<file path="config.mk">
export PLATFORM = ihp-sg13g2
export DESIGN_NAME = cam_capture
export DESIGN_NICKNAME = d
export VERILOG_FILES = /design/src/rtl/cam_capture.sv
export SDC_FILE = /design/constraint.sdc
export NUM_CORES = 1
export LEC_CHECK = 0
export BUFFER_PORTS_ARGS = -buffer_cell sg13g2_buf_4
export CORE_UTILIZATION = 55
export CTS_CLUSTER_DIAMETER = 120
export DETAILED_ROUTE_END_ITERATION = 8
export HOLD_SLACK_MARGIN = 0.08
export PLACE_DENSITY = 0.78
export SKIP_CTS_REPAIR_TIMING = 1
export SYNTH_ARGS = -nofsm -noshare
export SYNTH_HDL_FRONTEND = slang
export SYNTH_SLANG_ARGS = --single-unit
</file>
<file path="constraint.sdc">
create_clock -name i_p_clk -period 1.6 [get_ports i_p_clk]
set_input_delay 0.32 -clock i_p_clk [delete_from_list [all_inputs] [get_ports i_p_clk]]
set_output_delay 0.32 -clock i_p_clk [all_outputs]
set_load 0.005 [all_outputs]
</file>
<file path="src/rtl/cam_capture.sv">
// cam_capture: RGB444 camera byte-stream capture into a frame buffer write port,
// with post-reset frame skipping, frame counting and sticky framing-error detection.
module cam_capture #(
    parameter int H_PIXELS   = 640,
    parameter int V_LINES    = 480,
    parameter int FRAME_SKIP = 2
) (
    input  logic        i_p_clk,
    input  logic        i_rstn,
    input  logic        i_cam_vsync,
    input  logic        i_cam_href,
    input  logic [7:0]  i_cam_data,
    input  logic        i_err_clr,
    output logic        o_we,
    output logic [18:0] o_waddr,
    output logic [11:0] o_wdata,
    output logic        o_frame_active,
    output logic        o_frame_done,
    output logic [7:0]  o_frame_cnt,
    output logic        o_err
);
    localparam logic [19:0] TOTAL      = 20'(H_PIXELS * V_LINES);
    localparam logic [15:0] LINE_BYTES = 16'(2 * H_PIXELS);
    localparam logic [15:0] LINES      = 16'(V_LINES);
    localparam logic [7:0]  SKIP_LAST  = 8'(FRAME_SKIP - 1);

    typedef enum logic [1:0] {SKIP, ARMED, CAPTURE} state_t;

    state_t      state;
    logic        vs_r, vs_q, hr_r, hr_q, phase;
    logic [7:0]  d_r, skip_cnt;
    logic [3:0]  red;
    logic [15:0] byte_cnt, line_cnt;
    logic [19:0] pix_cnt;
    logic        vs_rise, vs_fall, hr_fall, err_set;

    always_comb begin
        vs_rise = vs_r && !vs_q;
        vs_fall = !vs_r && vs_q;
        hr_fall = !hr_r && hr_q;
        // a vsync rise with href still high is a truncated line
        err_set = (state == CAPTURE) &&
                  (vs_rise ? (pix_cnt != TOTAL || line_cnt != LINES || hr_r) :
                   hr_r    ? (phase && pix_cnt >= TOTAL) :
                             (hr_fall && byte_cnt != LINE_BYTES));
    end

    always_ff @(posedge i_p_clk or negedge i_rstn) begin
        if (!i_rstn) begin
            state          <= SKIP;
            {vs_r, vs_q, hr_r, hr_q, phase} <= '0;
            d_r            <= '0;
            skip_cnt       <= '0;
            red            <= '0;
            byte_cnt       <= '0;
            line_cnt       <= '0;
            pix_cnt        <= '0;
            o_we           <= 1'b0;
            o_waddr        <= '0;
            o_wdata        <= '0;
            o_frame_active <= 1'b0;
            o_frame_done   <= 1'b0;
            o_frame_cnt    <= '0;
            o_err          <= 1'b0;
        end else begin
            {vs_q, vs_r} <= {vs_r, i_cam_vsync};
            {hr_q, hr_r} <= {hr_r, i_cam_href};
            d_r          <= i_cam_data;
            o_we         <= 1'b0;
            o_frame_done <= 1'b0;
            o_err        <= err_set || (o_err && !i_err_clr);
            case (state)
                SKIP: begin
                    if (FRAME_SKIP == 0) state <= ARMED;
                    else if (vs_rise) begin
                        if (skip_cnt == SKIP_LAST) state <= ARMED;
                        skip_cnt <= skip_cnt + 8'd1;
                    end
                end
                ARMED: begin
                    if (vs_fall) begin
                        state          <= CAPTURE;
                        o_frame_active <= 1'b1;
                        pix_cnt        <= '0;
                        phase          <= 1'b0;
                        byte_cnt       <= '0;
                        line_cnt       <= '0;
                    end
                end
                CAPTURE: begin
                    if (vs_rise) begin
                        state          <= ARMED;
                        o_frame_active <= 1'b0;
                        o_frame_done   <= 1'b1;
                        o_frame_cnt    <= o_frame_cnt + 8'd1;
                    end else if (hr_r) begin
                        byte_cnt <= byte_cnt + 16'd1;
                        phase    <= !phase;
                        if (!phase) red <= d_r[3:0];
                        else if (pix_cnt < TOTAL) begin
                            o_we    <= 1'b1;
                            o_waddr <= pix_cnt[18:0];
                            o_wdata <= {red, d_r};
                            pix_cnt <= pix_cnt + 20'd1;
                        end
                    end else if (hr_fall) begin
                        line_cnt <= line_cnt + 16'd1;
                        phase    <= 1'b0;
                        byte_cnt <= '0;
                    end
                end
                default: state <= SKIP;
            endcase
        end
    end
endmodule

</file>
<file path="ihp-sg13g2_excerpts/config.mk">
# Excerpt of ihp-sg13g2/config.mk
# A value set with ?= is a default, which the design's own settings replace.
export DONT_USE_CELLS += \
sg13g2_lgcp_1 \
sg13g2_sighold \
sg13g2_slgcp_1 \
sg13g2_dfrbp_2
export IO_PLACER_V ?= Metal2
export IO_PLACER_H ?= Metal3
export CORE_MARGIN ?= 17.5
export PLACE_DENSITY ?= 0.65
export MIN_ROUTING_LAYER    ?= Metal2
export MAX_ROUTING_LAYER    ?= Metal5
</file>
<file path="ihp-sg13g2_excerpts/tech.lef">
# Excerpt of ihp-sg13g2/lef/sg13g2_tech.lef
LAYER Metal1
  TYPE ROUTING ;
  DIRECTION HORIZONTAL ;
  PITCH 0.42 ;
  WIDTH 0.16 ;
END Metal1
LAYER Metal2
  TYPE ROUTING ;
  DIRECTION VERTICAL ;
  PITCH 0.48 ;
  WIDTH 0.20 ;
END Metal2
LAYER Metal3
  TYPE ROUTING ;
  DIRECTION HORIZONTAL ;
  PITCH 0.42 ;
  WIDTH 0.20 ;
END Metal3
LAYER Metal4
  TYPE ROUTING ;
  DIRECTION VERTICAL ;
  PITCH 0.48 ;
  WIDTH 0.20 ;
END Metal4
LAYER Metal5
  TYPE ROUTING ;
  DIRECTION HORIZONTAL ;
  PITCH 0.42 ;
  WIDTH 0.20 ;
END Metal5
# Excerpt of ihp-sg13g2/lef/sg13g2_stdcell.lef
SITE CoreSite
  CLASS CORE ;
  SIZE 0.48 BY 3.78 ;
END CoreSite
</file>
<file path="ihp-sg13g2_excerpts/setRC.tcl">
# Excerpt of ihp-sg13g2/setRC.tcl
# kohm/um and pF/um, for estimates until the routed wires are extracted.
set_layer_rc -layer Metal2 -resistance 2.53519E-03 -capacitance 1.69121E-04
set_layer_rc -layer Metal3 -resistance 1.54329E-03 -capacitance 1.82832E-04
set_layer_rc -layer Metal4 -resistance 6.31424E-04 -capacitance 1.66454E-04
set_layer_rc -layer Metal5 -resistance 6.84051E-04 -capacitance 8.57431E-05
set_wire_rc -signal -resistance 2.07259E-03 -capacitance 1.73072E-04
set_wire_rc -clock -resistance 2.48603E-03 -capacitance 1.44812E-04
</file>
<file path="ihp-sg13g2_excerpts/cells.lib">
/* An excerpt, not the whole library; the values are those that the flow read. Cells: for some kinds
   of gate, the type with the most instances after synthesis of run 1. Some cells of the worst setup
   path after synthesis of run 1 are included. Delay tables are given for some arcs of that path,
   cut to the rows and columns near its slews and loads. Further tables are examples, with their
   first few index points only. Other cells, attributes and tables are omitted. */
/* ihp-sg13g2/lib/sg13g2_stdcell_typ_1p20V_25C.lib */
library (sg13g2_stdcell_typ_1p20V_25C) {
  delay_model : table_lookup;
  capacitive_load_unit (1,pf);
  leakage_power_unit : "1pW";
  time_unit : "1ns";
  voltage_unit : "1V";
  input_threshold_pct_fall : 50;
  input_threshold_pct_rise : 50;
  nom_temperature : 25;
  nom_voltage : 1.2;
  output_threshold_pct_fall : 50;
  output_threshold_pct_rise : 50;
  slew_lower_threshold_pct_fall : 20;
  slew_lower_threshold_pct_rise : 20;
  slew_upper_threshold_pct_fall : 80;
  slew_upper_threshold_pct_rise : 80;
  operating_conditions (sg13g2_stdcell_typ_1p20V_25C) {
    process : 1;
    temperature : 25;
    voltage : 1.2;
  }
  power_lut_template (POWER_7x7ds1) {
    variable_1 : input_transition_time;
    variable_2 : total_output_net_capacitance;
  }
  lu_table_template (TIMING_DELAY_7x7ds1) {
    variable_1 : input_net_transition;
    variable_2 : total_output_net_capacitance;
  }
  power_lut_template (passive_POWER_7x1ds1) {
    variable_1 : input_transition_time;
  }
  cell (sg13g2_a21oi_2) {
    area : 14.5152;
    pin (Y) {
      direction : "output";
      function : "!((A1*A2)+B1)";
      timing () {
        related_pin : "A2";
        timing_sense : negative_unate;
        timing_type : combinational;
        cell_rise (TIMING_DELAY_7x7ds1) {
          index_1 ("0.0186, 0.0966");
          index_2 ("0.001, 0.0468");
          values ( \
            "0.0509954, 0.185723", \
            "0.0785486, 0.218856" \
          );
        }
      }
    }
    pin (A1) {
      direction : "input";
      capacitance : 0.00581304;
    }
    pin (A2) {
      direction : "input";
      capacitance : 0.00608028;
    }
    pin (B1) {
      direction : "input";
      capacitance : 0.00564011;
    }
  }
  cell (sg13g2_buf_8) {
    area : 23.5872;
    pin (X) {
      direction : "output";
      function : "A";
      timing () {
        related_pin : "A";
        timing_sense : positive_unate;
        timing_type : combinational;
        cell_rise (TIMING_DELAY_7x7ds1) {
          index_1 ("0.0186, 0.0966");
          index_2 ("0.001, 0.1872");
          values ( \
            "0.0558704, 0.128711", \
            "0.0936785, 0.167695" \
          );
        }
      }
    }
    pin (A) {
      direction : "input";
      capacitance : 0.00856578;
    }
  }
  cell (sg13g2_dfrbpq_1) {
    area : 48.9888;
    cell_leakage_power : 510.516;
    pin (Q) {
      direction : "output";
      function : "IQ";
      timing () {
        related_pin : "CLK";
        timing_sense : non_unate;
        timing_type : rising_edge;
        cell_rise (TIMING_DELAY_7x7ds1) {
          index_1 ("0.0186, 0.0966");
          index_2 ("0.001, 0.0234");
          values ( \
            "0.156312, 0.221556", \
            "0.193883, 0.259702" \
          );
        }
      }
    }
    pin (CLK) {
      direction : "input";
      capacitance : 0.00276968;
      internal_power () {
        rise_power (passive_POWER_7x1ds1) {
          index_1 ("0.0186, 0.0966");
          values ( \
            "0.0110468, 0.0106605" \
          );
        }
      }
    }
    pin (D) {
      direction : "input";
      capacitance : 0.00141962;
    }
    pin (RESET_B) {
      direction : "input";
      capacitance : 0.00508666;
    }
    ff (IQ,IQN) {
      clear : "RESET_B'";
      clocked_on : "CLK";
      next_state : "D";
    }
  }
  cell (sg13g2_nand2_1) {
    area : 7.2576;
    cell_leakage_power : 81.2456;
    pin (Y) {
      direction : "output";
      function : "!(A*B)";
    }
    pin (A) {
      direction : "input";
      capacitance : 0.00288593;
    }
    pin (B) {
      direction : "input";
      capacitance : 0.00297812;
    }
  }
  cell (sg13g2_nand4_1) {
    area : 10.8864;
    pin (Y) {
      direction : "output";
      function : "!(A*B*C*D)";
      timing () {
        related_pin : "A";
        timing_sense : negative_unate;
        timing_type : combinational;
        cell_fall (TIMING_DELAY_7x7ds1) {
          index_1 ("0.0186, 0.0966, 0.174");
          index_2 ("0.001, 0.0234, 0.039");
          values ( \
            "0.0571422, 0.23621, 0.358715", \
            "0.0832838, 0.269501, 0.392465", \
            "0.101703, 0.302745, 0.426483" \
          );
        }
      }
      timing () {
        related_pin : "D";
        timing_sense : negative_unate;
        timing_type : combinational;
        cell_fall (TIMING_DELAY_7x7ds1) {
          index_1 ("0.174, 0.3294");
          index_2 ("0.001, 0.0234, 0.039");
          values ( \
            "0.1265, 0.313436, 0.436884", \
            "0.15249, 0.354015, 0.480567" \
          );
        }
      }
    }
    pin (A) {
      direction : "input";
      capacitance : 0.00287103;
    }
    pin (B) {
      direction : "input";
      capacitance : 0.00301034;
    }
    pin (C) {
      direction : "input";
      capacitance : 0.00302907;
    }
    pin (D) {
      direction : "input";
      capacitance : 0.00299934;
    }
  }
  cell (sg13g2_nor4_2) {
    area : 21.7728;
    pin (Y) {
      direction : "output";
      function : "!(A+B+C+D)";
      timing () {
        related_pin : "C";
        timing_sense : negative_unate;
        timing_type : combinational;
        cell_rise (TIMING_DELAY_7x7ds1) {
          index_1 ("0.0186, 0.0966, 0.174");
          index_2 ("0.001, 0.0468");
          values ( \
            "0.0914896, 0.366506", \
            "0.115165, 0.392629", \
            "0.13108, 0.416917" \
          );
        }
      }
    }
    pin (A) {
      direction : "input";
      capacitance : 0.00575888;
    }
    pin (B) {
      direction : "input";
      capacitance : 0.00571716;
    }
    pin (C) {
      direction : "input";
      capacitance : 0.00567206;
    }
    pin (D) {
      direction : "input";
      capacitance : 0.00553397;
    }
  }
  cell (sg13g2_o21ai_1) {
    area : 9.072;
    cell_leakage_power : 126.64;
    pin (Y) {
      direction : "output";
      function : "!((A1+A2)*B1)";
      internal_power () {
        related_pin : "B1";
        rise_power (POWER_7x7ds1) {
          index_1 ("0.0186, 0.0966");
          index_2 ("0.001, 0.0234");
          values ( \
            "0.00172614, 0.00224959", \
            "0.00156982, 0.00200902" \
          );
        }
      }
    }
    pin (A1) {
      direction : "input";
      capacitance : 0.00337155;
    }
    pin (A2) {
      direction : "input";
      capacitance : 0.0033406;
    }
    pin (B1) {
      direction : "input";
      capacitance : 0.00320963;
    }
  }
  cell (sg13g2_or3_1) {
    area : 12.7008;
    pin (X) {
      direction : "output";
      function : "(A+B+C)";
      timing () {
        related_pin : "C";
        timing_sense : positive_unate;
        timing_type : combinational;
        cell_fall (TIMING_DELAY_7x7ds1) {
          index_1 ("0.0966, 0.174");
          index_2 ("0.001, 0.0234");
          values ( \
            "0.141305, 0.216676", \
            "0.164365, 0.241043" \
          );
        }
      }
    }
    pin (A) {
      direction : "input";
      capacitance : 0.00259423;
    }
    pin (B) {
      direction : "input";
      capacitance : 0.00252763;
    }
    pin (C) {
      direction : "input";
      capacitance : 0.00240308;
    }
  }
}
</file>
---- After elaboration in Yosys (flattened, before gate mapping) ----
Index checks and enable logic that the tools add are counted.
W data, S select, Z words.
storage, ports and cells
  bits in registers ....................... 122
  input bits .............................. 13
  output and inout port bits .............. 43
  word-level logic and storage cells ...... 108
cells by class
  add/subtract/negate cells ............... 5
  $lt $le $gt $ge ......................... 2
  equal/unequal tests ..................... 17
  multiplexer cells ....................... 37
  bitwise operators ....................... 2
  reduce and logical (&&, ||, !) cells .... 26
operators with widths
  cell                     number
  $mux W16                 7
  $mux W20                 5
  $pmux W16 S2             2
  $pmux W20 S2             1
  $add A16 B1 Y16 const B  2
  $add A20 B1 Y20 const B  1
  $ge A20 B19 Y1 const B   1
  $lt A20 B19 Y1 const B   1
  $ne A20 B19 Y1 const B   1
  $ne A2 B2 Y1 const B     9
  $add A8 B1 Y8 const B    2
  $ne A16 B11 Y1 const B   1
  $ne A16 B9 Y1 const B    1
  $mux W1                  15
  $reduce_and A4 Y1        3
  $reduce_and A5 Y1        2
  $eq A8 B1 Y1 const B     1
  $mux W2                  4
  $logic_and A1 B1 Y1      7
  $pmux W2 S3              1
  $reduce_and A6 Y1        1
  $logic_not A1 Y1         5
  $pmux W1 S2              2
  $reduce_and A2 Y1        2
  other kinds (9)          12

---- Longest topological paths before layout ----
Gate-level depths: netlist of run 1.
  depth in word-level cells ............... 7
  gate-level depth with buffers ........... 9
  mapped depth without buffers ............ 6

---- Worst setup path before layout of run 1 ----
No wires, ideal clock.
  kind .................................... register -> register
  start ................................... register pix_cnt[3]
  end ..................................... register pix_cnt[15]
  setup time .............................. 122 ps
  arrival ................................. 1078 ps
  data required time ...................... 1478 ps
  slack ................................... 400 ps
  stages on the path, launching flop included .. 7
  buffers on the path ..................... 1
  clock period less this slack ............ 1200 ps
  path through ............................ dfrbpq_1 -> buf_8 -> nand4_1 -> nor4_2 -> nand4_1 -> or3_1 -> a21oi_2
between the ends
  cells in the longest elaborated chain, start to end .. 6
  elaborated cells between the ends (all ways) .. 9
  those cells by class .................... add/sub: 1; order compare: 1; eq/ne: 1; mux: 5; reduce/logical: 1
ends and longest elaborated chain
  element                   line  RTL
  start: declaration        34    logic [19:0] pix_cnt;
  start signal: assignment  104   pix_cnt <= pix_cnt + 20'd1;
  $add A20 B1 Y20           104
  $mux W20                  100   else if (pix_cnt < TOTAL) begin
  $mux W20                  99    if (!phase) red <= d_r[3:0];
  $mux W20                  96    end else if (hr_r) begin
  $mux W20                  91    if (vs_rise) begin
  $pmux W20 S2              72    case (state)
Parallel ways exist; a longest one is shown, timed or not. The select of a mux whose other input is x is not followed.
A chain may end at the register's enable or synchronous reset.

---- Final worst setup path of run 1 ----
  start ................................... register pix_cnt[12]
  end ..................................... register pix_cnt[10]
between the ends
  cells in the longest elaborated chain, start to end .. 3
ends and longest elaborated chain
  element                      line
  $lt A20 B19 Y1               100
  $ne A2 B1 Y1 (no line)       n/a
  $reduce_and A6 Y1 (no line)  n/a
Every way passes these cells.

---- Cells and area after synthesis of run 1, for the excerpt's cell types ----
cells by type
  library cell                   number  area (um2)
  dfrbpq_1                       122     5976.6
  o21ai_1                        46      417.3
  nand2_1                        36      261.3
  or3_1                          20      254.0
  nand4_1                        19      206.8
  nor4_2                         2       43.5
  buf_8                          1       23.6
  a21oi_2                        1       14.5
  types not in the excerpt (25)  253     2736.0
  total                          500     9933.8

---- Worst setup path after synthesis of run 1, arc by arc ----
No wires, ideal clock.
start of the path
  kind .................................... register -> register
  launch clock arrival .................... 0.0000 ns
arcs
  library cell  pins      edge in and out  input transition (ns)  load (pF)  arc delay (ns)
  dfrbpq_1      CLK -> Q  rise -> rise     0.0000                 0.0087     0.1698
  buf_8         A -> X    rise -> rise     0.0467                 0.0199     0.0770
  nand4_1       A -> Y    rise -> fall     0.0248                 0.0113     0.1418
  nor4_2        C -> Y    fall -> rise     0.1617                 0.0182     0.2352
  nand4_1       D -> Y    rise -> fall     0.2209                 0.0105     0.2157
  or3_1         C -> X    fall -> fall     0.1601                 0.0060     0.1772
  a21oi_2       A2 -> Y   fall -> rise     0.0455                 0.0014     0.0617
at the end point
  arrival ................................. 1.0784 ns
  data required time ...................... 1.4781 ns
  slack ................................... 0.3997 ns

==> flow_metrics.py, run 1 <==
metrics = {
    "detailed_routing": {
        "wl_um": 16800,
        "vias": 4106,
        "initialDrtViolationCount": 264,
        "dr.max_layer_used": "Metal5",
        "ant_nets": 0,
        "route.detailed.drc": 0,
        "metal3_length_um": 6530,
        "dr_wl_metal4_um": 621,
        "viasPerCell": 6.42,
        "dr.pass1.iters": 4,
        "metal2Wirelength_um": 9660,
        "routedWlPerCell_um": 26.3,
    },
    "floorplanning": {
        "num_rows": 35,
        "num_tap_cells": 0,
        "die_area_um2": 28700,
        "io_pins": 56,
        "die_w_um": 169,
        "core_area_um2": 17700,
        "die_h_um": 169,
        "initial_core_util": 0.561,
    },
    "pwr": {
        "p_switching_mw": 1.42,
        "power_density_nw_per_um2": 669,
        "p_leak_nw": 455,
        "pwr-share-comb": 0.090,
        "ir_worst_vdd_mv": 11.5,
        "seqPwrFrac": 0.609,
        "switching_share": 0.179,
        "power.internal_mw": 6.53,
        "power_frac_clock": 0.300,
    },
    "global_route": {
        "antenna_found_initial": 0,
        "grt_pass1_vias": 4142,
        "grt_pass1_wl_um": 27100,
        "grt_max_degree": 17,
        "grt-ovfl-total": 0,
        "grtUsageTotal": 0.0814,
    },
    "sta": {
        "drv_fanout": 1,
        "rsz0062_at_grt": "false",
        "slew_violations": 0,
        "tns_ns": 0,
        "finClkSkew_ns": 0.00745,
        "slew-limit-headroom": 0.833,
        "finalSetupViolations": 0,
        "max_slew.worst_pin.slew_ns": 0.418,
        "final-hold-violation-count": 0,
        "clock.fmax_ghz": 0.685,
        "fin_crit_sh": 0.912,
        "period_minus_slack_ns": 1.46,
    },
    "clocking": {
        "clockBufferDepth": 3,
        "cts_buffers": 49,
        "path_clk_slew_ns": 0.04,
        "htreeDepth": 5,
        "root_buffer": "buf_4",
        "cts.sink_count": 122,
        "clk_latency_ns": 0.42,
        "cts_tree": "built",
    },
    "cells_and_area": {
        "final_cell_mix": "dfrbpq_1 (122), buf_4 (88), o21ai_1 (46), buf_1 (46), nand2_1 (36)",
        "syn_to_final_growth_pct": 19.6,
        "final_common_cell": "dfrbpq_1",
        "utilization": 0.671,
        "drive_gt1_frac": 0.175,
        "layout.cells.non_filler": 640,
        "fin_nets": 649,
        "antennaDiodeCount": 0,
    },
    "setup_path": {
        "reg2reg_depth": 6,
        "worstSetupStartpointType": "flop",
        "r2r-end": "pix_cnt[10]",
        "arrival_ns": 1.75,
        "crit_start": "pix_cnt[12]",
        "path_cells": "a21o_1, a221oi_1, buf_1, nand4_1, or3_1, a21oi_1",
        "cp_max_fo": 8,
        "max_stage_delay_ns": 0.28,
        "cp_data_required_time_ns": 1.89,
        "reg2reg_from": "pix_cnt[12]",
        "endpoint_kind": "flop",
        "regToRegSetupSlack_ns": 0.14,
        "crit_type": "flop to flop",
        "slowest_stage": "nand4_1",
    },
    "min_path": {
        "hold_depth": 4,
        "holdPathEnd": "o_err",
        "holdCritStartpoint": "i_err_clr",
        "hold_class": "input port to flop",
    },
    "yosys": {
        "syn_area_um2": 9930,
        "syn-instance-count": 500,
        "synthFlopType": "dfrbpq_1",
        "syn_area_per_cell_um2": 19.9,
        "yosysUniqueCellTypes": 33,
        "ys_seq_area_frac": 0.602,
        "ys_ff_latch": 122,
        "yosys_warnings": 1,
        "synth.net_count": 513,
    },
    "placement": {
        "place.gp.congestion": 0.460,
        "place_hpwl_um": 12300,
        "portBuffers": 55,
        "place_inst": 574,
    },
    "outcome": {
        "violations": "max-fanout violations",
        "status": "finished, violations left",
    },
    "job": {
        "cap_violations": 0,
    },
}
## flip-flops by register name (all words and copies together) (netlist names), 2 cells and up
| name | flops |
|---|---|
| line_cnt | 16 |
| byte_cnt | 16 |
| skip_cnt | 8 |
| o_waddr | 19 |
| red | 4 |
| state | 2 |
| o_wdata | 12 |
| pix_cnt | 20 |
| o_frame_cnt | 8 |
| d_r | 8 |
## metal layers
layer / track usage / vias to the layer above
Metal5: 0 / -
Metal4: 0.000159 / 2
Metal3: 0.113 / 104
Metal2: 0.226 / 1868
Metal1: - / 2132
## power groups by stage
stage               Combinational (mW)  Sequential [mW]  Clock, mW
floorplan                        0.387             4.80          0
finish                           0.719             4.84       2.39
detailed placement               0.708             4.89          0
CTS                              0.715             4.85       2.40
global route                     0.794             4.87       2.56
global placement                 0.685             4.87          0
## cell type report
class                      count  area (um2)
clock inverter                 6        32.7
inverter                      21         114
clock buffer                  49         856
fill                         786        5830
sequential                   122        5980
timing repair buffer         115        1340
multi-input combinational    327        3570
## cell usage after synthesis, types with 5 or more instances
master / instances / area, um2
xnor2_1: 17 / 247
nor3_1: 8 / 72.6
or3_1: 20 / 254
o21ai_1: 46 / 417
and3_1: 5 / 63.5
a21oi_1: 29 / 263
nand3_1: 18 / 163
nor2_1: 30 / 218
mux2_1: 30 / 544
and2_1: 10 / 90.7
xor2_1: 16 / 232
nor4_1: 13 / 142
a21o_1: 5 / 63.5
inv_1: 21 / 114
and4_1: 5 / 72.6
buf_2: 8 / 72.6
nand2_1: 36 / 261
nand4_1: 19 / 207
dfrbpq_1: 122 / 5980
buf_1: 17 / 123
## stage by stage
stage	hold WS (ns)	worst slack, ns	instance area, um2	power [mW]
2_1_floorplan	0.208	0.400	9930	5.19
3_3_place_gp	0.216	0.265	10800	5.55
3_5_place_dp	0.222	0.161	10800	5.60
4_1_cts	-0.0282	0.142	11700	7.96
5_1_grt	0.150	0.0320	11900	8.23
6_report	0.153	0.140	11900	7.95
## how the worst max path moves through the flow
stage | end | slack, ns | depth (start not counted)
3_5_place_dp | pix_cnt[10] | 0.16 | 6
5_1_grt | pix_cnt[10] | 0.03 | 6
2_1_floorplan | pix_cnt[15] | 0.40 | 6
6_report | pix_cnt[10] | 0.14 | 6
3_3_place_gp | o_wdata[2] | 0.26 | 6
4_1_cts | pix_cnt[10] | 0.14 | 6
## logic make-up (layout without fill, tap and decap cells)
family	Yosys count	after routing	share of synthesized area
simple gates	178	178	0.172
flops	122	122	0.602
compound gates	85	85	0.0815
buf+inv	51	191	0.0395
xor+xnor	33	33	0.0482
mux	31	31	0.0568
## critical path: cells and delay by family, from the launching register on
kind / cells / cell delay (ns)
flops: 1 / 0.23
simple gates: 2 / 0.48
compound gates: 3 / 0.40
buf+inv: 1 / 0.21
Note: power is estimated with default switching activity, not from simulation.
==> run 2: changes to the inputs <==
Settings changed: ABC_AREA set to 1, PLACE_DENSITY 0.78 to 0.89, RECOVER_POWER set to 25.
==> run 2 against run 1 <==
Compared with the run above: the flow still finishes with violations (max-fanout violations); total power about the same; sequential power fell by 2%; non-clock buffer count is the same; clock power rose by 2%; clock skew is 0.0025 ns higher; hold slack gained 0.016 ns; critical path type unchanged; highest routed layer unchanged.
==> flow_metrics.py, run 2 <==
metrics = {
    "detailed_routing": {
        "viasPerCell": 6.43,
        "metal3_length_um": 6920,
        "dr.pass1.iters": 5,
        "metal2Wirelength_um": 10600,
        "vias": 4479,
        "route.detailed.drc": 0,
        "routedWlPerCell_um": 27.1,
        "ant_nets": 0,
        "wl_um": 18900,
        "dr_wl_metal4_um": 1390,
        "initialDrtViolationCount": 398,
    },
    "cells_and_area": {
        "utilization": 0.696,
        "largest_register": "pix_cnt",
        "antennaDiodeCount": 0,
        "multi_input_area_um2": 3200,
        "reg_top3": "pix_cnt (20), o_waddr (19)",
        "drive_gt1_frac": 0.214,
        "fin_nets": 706,
        "final_cell_mix": "dfrbpq_1 (122), buf_4 (78), inv_1 (75)",
        "largest_reg_flops": 20,
        "ff_latch_area_um2": 5980,
        "design_area_um2": 11900,
        "final_common_cell": "dfrbpq_1",
        "layout.cells.non_filler": 697,
        "num-fill-cells": 681,
        "syn_to_final_growth_pct": 21.5,
    },
    "clocking": {
        "clk_latency_ns": 0.42,
        "htreeDepth": 5,
        "root_buffer": "buf_4",
        "clockBufferDepth": 3,
        "cts_buffers": 49,
        "cts_tree": "built",
        "cts.sink_count": 122,
        "path_clk_slew_ns": 0.04,
    },
    "yosys": {
        "syn_area_um2": 9750,
        "yosys.area.top_type": "dfrbpq_1",
        "synth_top_area_share": 0.613,
        "synth_common_cells": "dfrbpq_1 (122), inv_1 (69), nand2_1 (59)",
        "yosysUniqueCellTypes": 32,
        "synth.most_common_cell": "dfrbpq_1",
        "synthFlopType": "dfrbpq_1",
        "ys_ff_latch": 122,
        "syn-instance-count": 541,
        "synth.net_count": 554,
        "yosys-top-cells-area": "dfrbpq_1 (61%), nand2_1 (4.4%), o21ai_1 (4.2%)",
        "yosys_warnings": 1,
        "syn_area_per_cell_um2": 18.0,
        "ys_seq_area_frac": 0.613,
    },
    "pwr": {
        "power_density_nw_per_um2": 672,
        "ir_worst_vdd_mv": 19.9,
        "p_leak_nw": 422,
    },
    "global_route": {
        "grt-ovfl-total": 0,
        "grtUsageTotal": 0.0906,
        "antenna_found_initial": 0,
        "grt_max_degree": 17,
        "grt_pass1_vias": 4388,
        "grt_pass1_wl_um": 29600,
    },
    "setup_path": {
        "slowest_stage": "nand3_1",
        "crit_cells": 9,
        "regToRegSetupSlack_ns": 0.06,
        "worst-path-buf-inv": 0,
        "worstSetupStartpointType": "flop",
        "max_stage_delay_ns": 0.24,
        "crit_path_frequent_cell": "nand2_1",
        "endpoint_kind": "flop",
        "path_cells": "nand2_1, nor3_1, nand3_1, nor4_2, nand2_2, nor2_2, nand2_1, xor2_1, nor2_1",
        "reg2reg_depth": 9,
        "r2r-end": "line_cnt[15]",
        "arrival_ns": 1.82,
        "worstSetupEndpoint": "line_cnt[15]",
        "cp_max_fo": 4,
        "reg2reg_from": "line_cnt[7]",
        "crit_type": "flop to flop",
        "cp_data_required_time_ns": 1.89,
        "crit_family": "simple AND/OR/NAND/NOR gates",
        "crit_start": "line_cnt[7]",
    },
    "floorplanning": {
        "die_h_um": 168,
        "num_tap_cells": 0,
        "num_rows": 34,
        "core_area_um2": 17000,
        "die_w_um": 168,
        "die_area_um2": 28300,
        "io_pins": 56,
        "initial_core_util": 0.573,
    },
    "sta": {
        "max_slew.worst_pin.slew_ns": 0.256,
        "period_minus_slack_ns": 1.54,
        "finClkSkew_ns": 0.00997,
        "drv_fanout": 1,
        "clock.fmax_ghz": 0.650,
        "final-hold-violation-count": 0,
        "slew_violations": 0,
        "slew-limit-headroom": 0.898,
        "finalSetupViolations": 0,
        "fin_crit_sh": 0.962,
        "setup_ws_ns": 0.0610,
    },
    "outcome": {
        "status": "finished, violations left",
        "violations": "max-fanout violations",
    },
    "placement": {
        "post-place-ws_ns": 0.148,
        "portBuffers": 55,
        "place_inst": 630,
        "place.gp.congestion": 0.450,
        "placed_area_um2": 10800,
        "place_hpwl_um": 13000,
    },
    "job": {
        "cap_violations": 0,
    },
    "min_path": {
        "hold_class": "input port to flop",
    },
}
-- run 2: how the worst min path moves through the flow --
stage,start,endpoint,slack (ns),cells after the start
after floorplan,vs_r,vs_q,0.21,0
after global routing,i_err_clr,o_err,0.16,4
final,i_err_clr,o_err,0.17,4
after detailed placement,vs_r,vs_q,0.23,0
after CTS,i_cam_data[4],d_r[4],-0.03,1
after global placement,vs_r,vs_q,0.22,0
-- run 2: cells by family (layout without fill, tap and decap cells) --
kind of cell	after synthesis	after routing	synth area share
DFF	122	122	0.613
xor gates and xnor gates	16	16	0.0238
and+or+nand+nor	223	223	0.208
buffers and inverters	94	250	0.0597
AOI/OAI and AO/OA	75	75	0.0755
muxes	11	11	0.0205
-- run 2: report_power, final --
part           total (mW)  switching, mW  internal [mW]
clock network        2.43          0.936           1.49
logic               0.813          0.429          0.384
registers            4.72          0.159           4.56
total                7.96           1.52           6.44
-- run 2: layout make-up --
| class | count | area share |
|---|---|---|
| multi-input combinational | 325 | 0.270 |
| sequential | 122 | 0.504 |
| clock inverter | 6 | 0.00276 |
| timing repair buffer | 115 | 0.112 |
| inverter | 80 | 0.0387 |
| clock buffer | 49 | 0.0723 |
-- run 2: worst reg2reg max path: stages, from the launching register on --
cell and delay (ns):
dfrbpq_1 0.20, nand2_1 0.07, nor3_1 0.17, nand3_1 0.24, nor4_2 0.21, nand2_2 0.08, nor2_2 0.10, nand2_1 0.11
xor2_1 0.14, nor2_1 0.10
-- run 2: per-stage QoR --
stage | setup TNS (ns) | hold WS, ns | power, mW
detailed placement | 0 | 0.232 | 5.54
finish | 0 | 0.169 | 7.96
global placement | 0 | 0.223 | 5.49
floorplan | 0 | 0.213 | 5.13
global route | -0.135 | 0.164 | 8.24
CTS | 0 | -0.0307 | 7.95
-- run 2: layer usage --
metal / global-route usage / share of wire
Metal5: 0 / 0.0019
Metal4: 0.00548 / 0.074
Metal3: 0.120 / 0.37
Metal2: 0.253 / 0.56
